<file path="src/rtl/gray_seq_gen_if.sv">
// Control and code bus of the Gray-code sequence source.
// Master drives the controls, slave returns the registered codes.
interface gray_seq_gen_if #(
  parameter int WIDTH = 4
);
  logic             en_pi;
  logic             modo_pi;
  logic             dir_pi;
  logic             paso_pi;
  logic             carga_pi;
  logic [WIDTH-1:0] codigo_bin_pi;
  logic [WIDTH-1:0] codigo_gray_po;
  logic [WIDTH-1:0] codigo_bin_po;
  logic             cambio_po;

  modport master (
    output en_pi, modo_pi, dir_pi,
    output paso_pi, carga_pi, codigo_bin_pi,
    input  codigo_gray_po, codigo_bin_po,
    input  cambio_po
  );

  modport slave (
    input  en_pi, modo_pi, dir_pi,
    input  paso_pi, carga_pi, codigo_bin_pi,
    output codigo_gray_po, codigo_bin_po,
    output cambio_po
  );
endinterface

</file>
<file path="src/rtl/gray_seq_gen.sv">
// Gray-code sequence source: prescaled or single-step
// up/down counter with parallel load and registered Gray output.
module gray_seq_gen #(
  parameter int WIDTH    = 4,
  parameter int TICK_DIV = 27_000_000
) (
  input  logic         clk_pi,
  input  logic         rst_pi,
  gray_seq_gen_if.slave io
);
  localparam int PW = $clog2(TICK_DIV);
  localparam logic [PW-1:0] PMAX = PW'(TICK_DIV - 1);

  logic [PW-1:0]    pre;
  logic [PW-1:0]    pre_nxt;
  logic             s1;
  logic             s2;
  logic             s3;
  logic [WIDTH-1:0] bin;
  logic [WIDTH-1:0] gray;
  logic [WIDTH-1:0] bin_nxt;
  logic             cambio;
  logic             tick;
  logic             step;
  logic             adv;
  logic             ld;
  logic             up;
  logic             dn;

  assign tick = io.en_pi & io.modo_pi & (pre == PMAX);
  assign step = io.en_pi & ~io.modo_pi & s2 & ~s3;
  assign adv  = tick | step;
  // Load wins; a coinciding tick or step is dropped.
  assign ld   = io.carga_pi;
  assign up   = ~io.carga_pi & adv & ~io.dir_pi;
  assign dn   = ~io.carga_pi & adv & io.dir_pi;

  always_comb begin
    bin_nxt = bin;
    unique case (1'b1)
      ld:      bin_nxt = io.codigo_bin_pi;
      up:      bin_nxt = bin + WIDTH'(1);
      dn:      bin_nxt = bin - WIDTH'(1);
      default: bin_nxt = bin;
    endcase
  end

  always_comb begin
    pre_nxt = pre + PW'(1);
    if (io.carga_pi || !io.en_pi ||
        !io.modo_pi || pre == PMAX)
      pre_nxt = '0;
  end

  // Sync flops reset high so a held button gives no edge.
  always_ff @(posedge clk_pi) begin
    if (!rst_pi) begin
      s1     <= 1'b1;
      s2     <= 1'b1;
      s3     <= 1'b1;
      pre    <= '0;
      bin    <= '0;
      gray   <= '0;
      cambio <= 1'b0;
    end else begin
      s1     <= io.paso_pi;
      s2     <= s1;
      s3     <= s2;
      pre    <= pre_nxt;
      bin    <= bin_nxt;
      gray   <= bin_nxt ^ (bin_nxt >> 1);
      cambio <= ld | adv;
    end
  end

  assign io.codigo_bin_po  = bin;
  assign io.codigo_gray_po = gray;
  assign io.cambio_po      = cambio;
endmodule

</file>
<file path="src/flat_wrapper.sv">
// flat-port wrapper written by rule: the top's interface ports become plain ports
module gray_seq_gen_flat 
#(
  parameter int WIDTH    = 4,
  parameter int TICK_DIV = 27_000_000
)
  (clk_pi, rst_pi, io_en_pi, io_modo_pi, io_dir_pi, io_paso_pi, io_carga_pi, io_codigo_bin_pi, io_codigo_gray_po, io_codigo_bin_po, io_cambio_po);
  gray_seq_gen_if #(.WIDTH(WIDTH)) io_i ();
  input  logic clk_pi;
  input  logic rst_pi;
  input wire logic [$bits(io_i.en_pi)-1:0] io_en_pi;
  input wire logic [$bits(io_i.modo_pi)-1:0] io_modo_pi;
  input wire logic [$bits(io_i.dir_pi)-1:0] io_dir_pi;
  input wire logic [$bits(io_i.paso_pi)-1:0] io_paso_pi;
  input wire logic [$bits(io_i.carga_pi)-1:0] io_carga_pi;
  input wire logic [$bits(io_i.codigo_bin_pi)-1:0] io_codigo_bin_pi;
  output wire logic [$bits(io_i.codigo_gray_po)-1:0] io_codigo_gray_po;
  output wire logic [$bits(io_i.codigo_bin_po)-1:0] io_codigo_bin_po;
  output wire logic [$bits(io_i.cambio_po)-1:0] io_cambio_po;
  assign io_i.en_pi = io_en_pi;
  assign io_i.modo_pi = io_modo_pi;
  assign io_i.dir_pi = io_dir_pi;
  assign io_i.paso_pi = io_paso_pi;
  assign io_i.carga_pi = io_carga_pi;
  assign io_i.codigo_bin_pi = io_codigo_bin_pi;
  assign io_codigo_gray_po = io_i.codigo_gray_po;
  assign io_codigo_bin_po = io_i.codigo_bin_po;
  assign io_cambio_po = io_i.cambio_po;
  gray_seq_gen #(.WIDTH(WIDTH), .TICK_DIV(TICK_DIV)) u_core (.clk_pi(clk_pi), .rst_pi(rst_pi), .io(io_i));
endmodule
</file>
<file path="config.mk">
export PLATFORM = asap7
export DESIGN_NAME = gray_seq_gen_flat
export DESIGN_NICKNAME = d
export VERILOG_FILES = /design/src/rtl/gray_seq_gen_if.sv /design/src/rtl/gray_seq_gen.sv /design/src/flat_wrapper.sv
export SDC_FILE = /design/constraint.sdc
export NUM_CORES = 1
export LEC_CHECK = 0
export BUFFER_PORTS_ARGS = -buffer_cell BUFx2_ASAP7_75t_R
export CORE_AREA = 1.5 1.5 7.9 8.1
export CORNER = BC
export CTS_CLUSTER_DIAMETER = 40
export DETAILED_ROUTE_END_ITERATION = 8
export DIE_AREA = 0 0 9.4 9.6
export PLACE_DENSITY = 0.84
export SETUP_SLACK_MARGIN = 15.0
export SYNTH_ARGS = -nofsm -noshare
export SYNTH_HDL_FRONTEND = slang
export SYNTH_SLANG_ARGS = --single-unit
</file>
<file path="constraint.sdc">
# times in ps, capacitances in fF
create_clock -name clk_pi -period 500 [get_ports clk_pi]
set_input_delay 75 -clock clk_pi [delete_from_list [all_inputs] [get_ports clk_pi]]
set_output_delay 75 -clock clk_pi [all_outputs]
set_load 0.5 [all_outputs]
</file>
==> summary.md <==
| Metric | Value |
|---|---|
| Status | complete, no violations |
| Die height | 9.60 µm |
| Synth Register Bits | 36 |
| Die area | 90.2 µm² |
| Setup TNS | 0 ps |
| Starting Density | 0.593 |
| Worst clock skew | 2.66 ps |
| Syn-to-layout area delta | 11.7% |
| Share of cells above drive strength 1 | 0.335 |
| Total number of H-tree levels | 2 |
| RR Endpoint | u_core.io.codigo_gray_po[2]$_SDFF_PN0_ |
| CTS tree | built |
| Multi-input gate area | 12.7 µm² |
| Vias per cell | 6.18 |
| Vias in the first global route | around 1500 |
| Setup crit start kind | register |
| Max Slew Vio Count | 0 |
| Max cap viols | 0 |
| # fillers | 217 |
| Die Span X | between 9 and 10 µm |
| Cts repair resizes | 0 |
| Routability cong. | 0.494 |
| Post-Syn Area | 24.5 µm² |
| Drt initial violations | 53 |
| RSZ-0062 raised after global routing | no |
| Clock Tree Buf Depth | 2 |
| Tcrit/Tclk final | 0.678 |
| Final #Nets | around 220 |
| Slew @ Worst Pin | 121 ps |
| Min-delay src | u_core.s1$_SDFF_PN1_ |
| Drt total wl | 372 µm |
| CORE AREA | 41.3 µm² |
| Post-CTS Hold Buffers | 0 |
| Fin worst setup slack | 161 ps |
| R2R cell count | 12 |
| Register area | 10.5 µm² |
| Reg2reg setup slack | ~160 ps |
| Worst path top cell family by delay | simple AND/OR/NAND/NOR gates |
| Syn. warnings | 1 |
| Clk root buf | BUFx2 |
| Synthesized instance count | 184 |
| CP max stage delay | 51 ps |
| Largest net degree at the start of global routing | 25 |
| Critical Path RT | between 500 and 600 ps |
| Worst setup path start | u_core.pre[0]$_SDFF_PP0_ |
| First-pass GRT wire length | ~630 µm |
| Cts bufs inserted | 5 |
| Area leader, netlist | DFFHQNx1 |
| Min cycle time layout | 339 ps |
| Row count | 24 |
| WP data arrival | 371 ps |
| Synthesized net count | around 200 |
| DRT Pass-1 Iters | 2 |
| Setup crit end kind | register |
| Synth cell types | 28 |
| Worst r2r src | u_core.pre[0]$_SDFF_PP0_ |
| Clk sinks | 36 |
| Crit Path Class | register to register |
| Pre-CTS setup slack | 155 ps |
| Buf/Inv on CP | 1 |
| Per-cell routed wire length | 1.48 µm |
| Syn Area/Cell | ~0.13 µm² |
| CP Max Fanout | 9 |
| Critical Path Stages | 12 |
| Clk Latency, worst-skew pair | around 37 ps |
| I/O pins | 20 |
| Gr ovfl total | 0 |
| Top post-synthesis cells by area | DFFHQNx1 43%, AND3x1 7.9%, NAND2x1 6.8% |
| Synth top area share | 0.429 |
| HPWL Detailed | 304 µm |
| Input/output buffers | 19 |
| Clock slew seen by the registers of the worst setup and hold paths | 22 ps |
| PD cells | 6920 nW/µm² |
| Postcts setup bufs | 0 |
| Post-synthesis sequential area ratio | 0.429 |
| Worst slew margin | 0.621 |
| Crit path capture | u_core.io.codigo_gray_po[2]$_SDFF_PN0_ |
| VDD IR max | 0.00131 V |
| Worst Hold Class | register to register |
| Fmax | 2950 MHz |
| DP Cell Count | 244 |
| Diodes inserted | 0 |
| DRC viols | 0 |
| Final std cells w/o fill | approximately 250 |
| Antenna Violating Nets Remaining | 0 |
| Final setup viols | 0 |
| Vias | 1550 |
| Critical path cell sequence | OR5x2, OR4x1, INVx1, AO21x1, AND3x1, FAx1, XNOR2x2, AND3x1, NAND2x1, AND4x1, XNOR2x2, AND2x2 |
| Worst path slowest cell | DFFHQNx1 |
| Final-report hold violation count | 0 |
| GRT Total Usage | 0.0554 |
| Pleak | approximately 0.017 µW |
[sequential cells by signal, summed over array words and instances, names as in the netlist]
signal	cells
u_core.io.cambio_po	1
u_core.io.codigo_bin_po	3
u_core.io.codigo_gray_po	4
u_core.pre	25
u_core.s1	1
u_core.s2	1
u_core.s3	1
[how the worst min path moves through the flow]
| stage | endpoint | cells after the start |
|---|---|---|
| after floorplan | u_core.s2$_SDFF_PN1_ | 1 |
| after global placement | u_core.s2$_SDFF_PN1_ | 1 |
| after detailed placement | u_core.s2$_SDFF_PN1_ | 1 |
| after CTS | u_core.s2$_SDFF_PN1_ | 1 |
| after global routing | u_core.s2$_SDFF_PN1_ | 1 |
| final | u_core.s2$_SDFF_PN1_ | 1 |
[routing by layer]
layer | share of wire | wire length (µm) | track usage
M7 | 0 | 0 | 0
M6 | 0 | 0 | 0
M5 | 0.083 | 31 | 0.0293
M4 | 0.054 | 20 | 0.0222
M3 | 0.49 | 183 | 0.114
M2 | 0.37 | 136 | 0.105
[synth_stat cells (all sizes together)]
| cell | number |
|---|---|
| DFFHQN | 36 |
| AND3 | 22 |
| NAND2 | 19 |
| INV | 18 |
| AND2 | 14 |
| OR2 | 12 |
| OR3 | 8 |
| BUF | 7 |
| OR4 | 7 |
| NOR2 | 6 |
| OAI21 | 6 |
| XNOR2 | 5 |
| XOR2 | 5 |
| AND4 | 4 |
| AND5 | 3 |
| AO21 | 3 |
| AOI21 | 3 |
| AO32 | 1 |
| FA | 1 |
| OA21 | 1 |
| OA222 | 1 |
| OA31 | 1 |
| OR5 | 1 |
[report_power, final]
| group | internal, µW | switching [µW] |
|---|---|---|
| combinational | 11.6 | 9.06 |
| sequential | 111 | 1.40 |
| clock | 23.1 | 33.7 |
| total | 145 | 44.1 |
[cell type report]
cell class,instances,share of cell area
multi-input cells,123,0.464
flip-flops and latches,36,0.384
well taps,48,0.0512
repair buffers,19,0.0506
inverters,18,0.0288
clock buffers,7,0.0219
[logic make-up after synthesis]
family                   share of synthesized area
flip-flops                                   0.429
XOR/XNOR                                    0.0661
AND/OR/NAND/NOR                              0.365
buffers and inverters                       0.0530
adder cells (fa/ha/maj)                    0.00834
AO/OA/AOI/OAI                               0.0786
[through the flow]
stage	hold WS [ps]	total power, µW	utilization	area [µm²]
after floorplan	30.4	132	-	24.5
after global placement	30.8	137	0.648	26.8
after detailed placement	30.7	137	0.648	26.8
after CTS	31.1	190	0.662	27.4
after global routing	33.2	195	0.662	27.4
final	30.9	189	0.662	27.4
[placed cells by master (no fill, tap or decap), drive strengths merged, types with 3 or more instances in the layout]
| master | n |
|---|---|
| AND2 | 14 |
| AND5 | 3 |
| OR3 | 8 |
| DFFHQN | 36 |
| NOR2 | 6 |
| OR4 | 7 |
| AND4 | 4 |
| XOR2 | 5 |
| OR2 | 12 |
| AOI21 | 3 |
| AND3 | 22 |
| BUF | 26 |
| AO21 | 3 |
| INV | 18 |
| OAI21 | 6 |
| NAND2 | 19 |
| XNOR2 | 5 |
No activity file was read; power rests on OpenSTA's default activity.
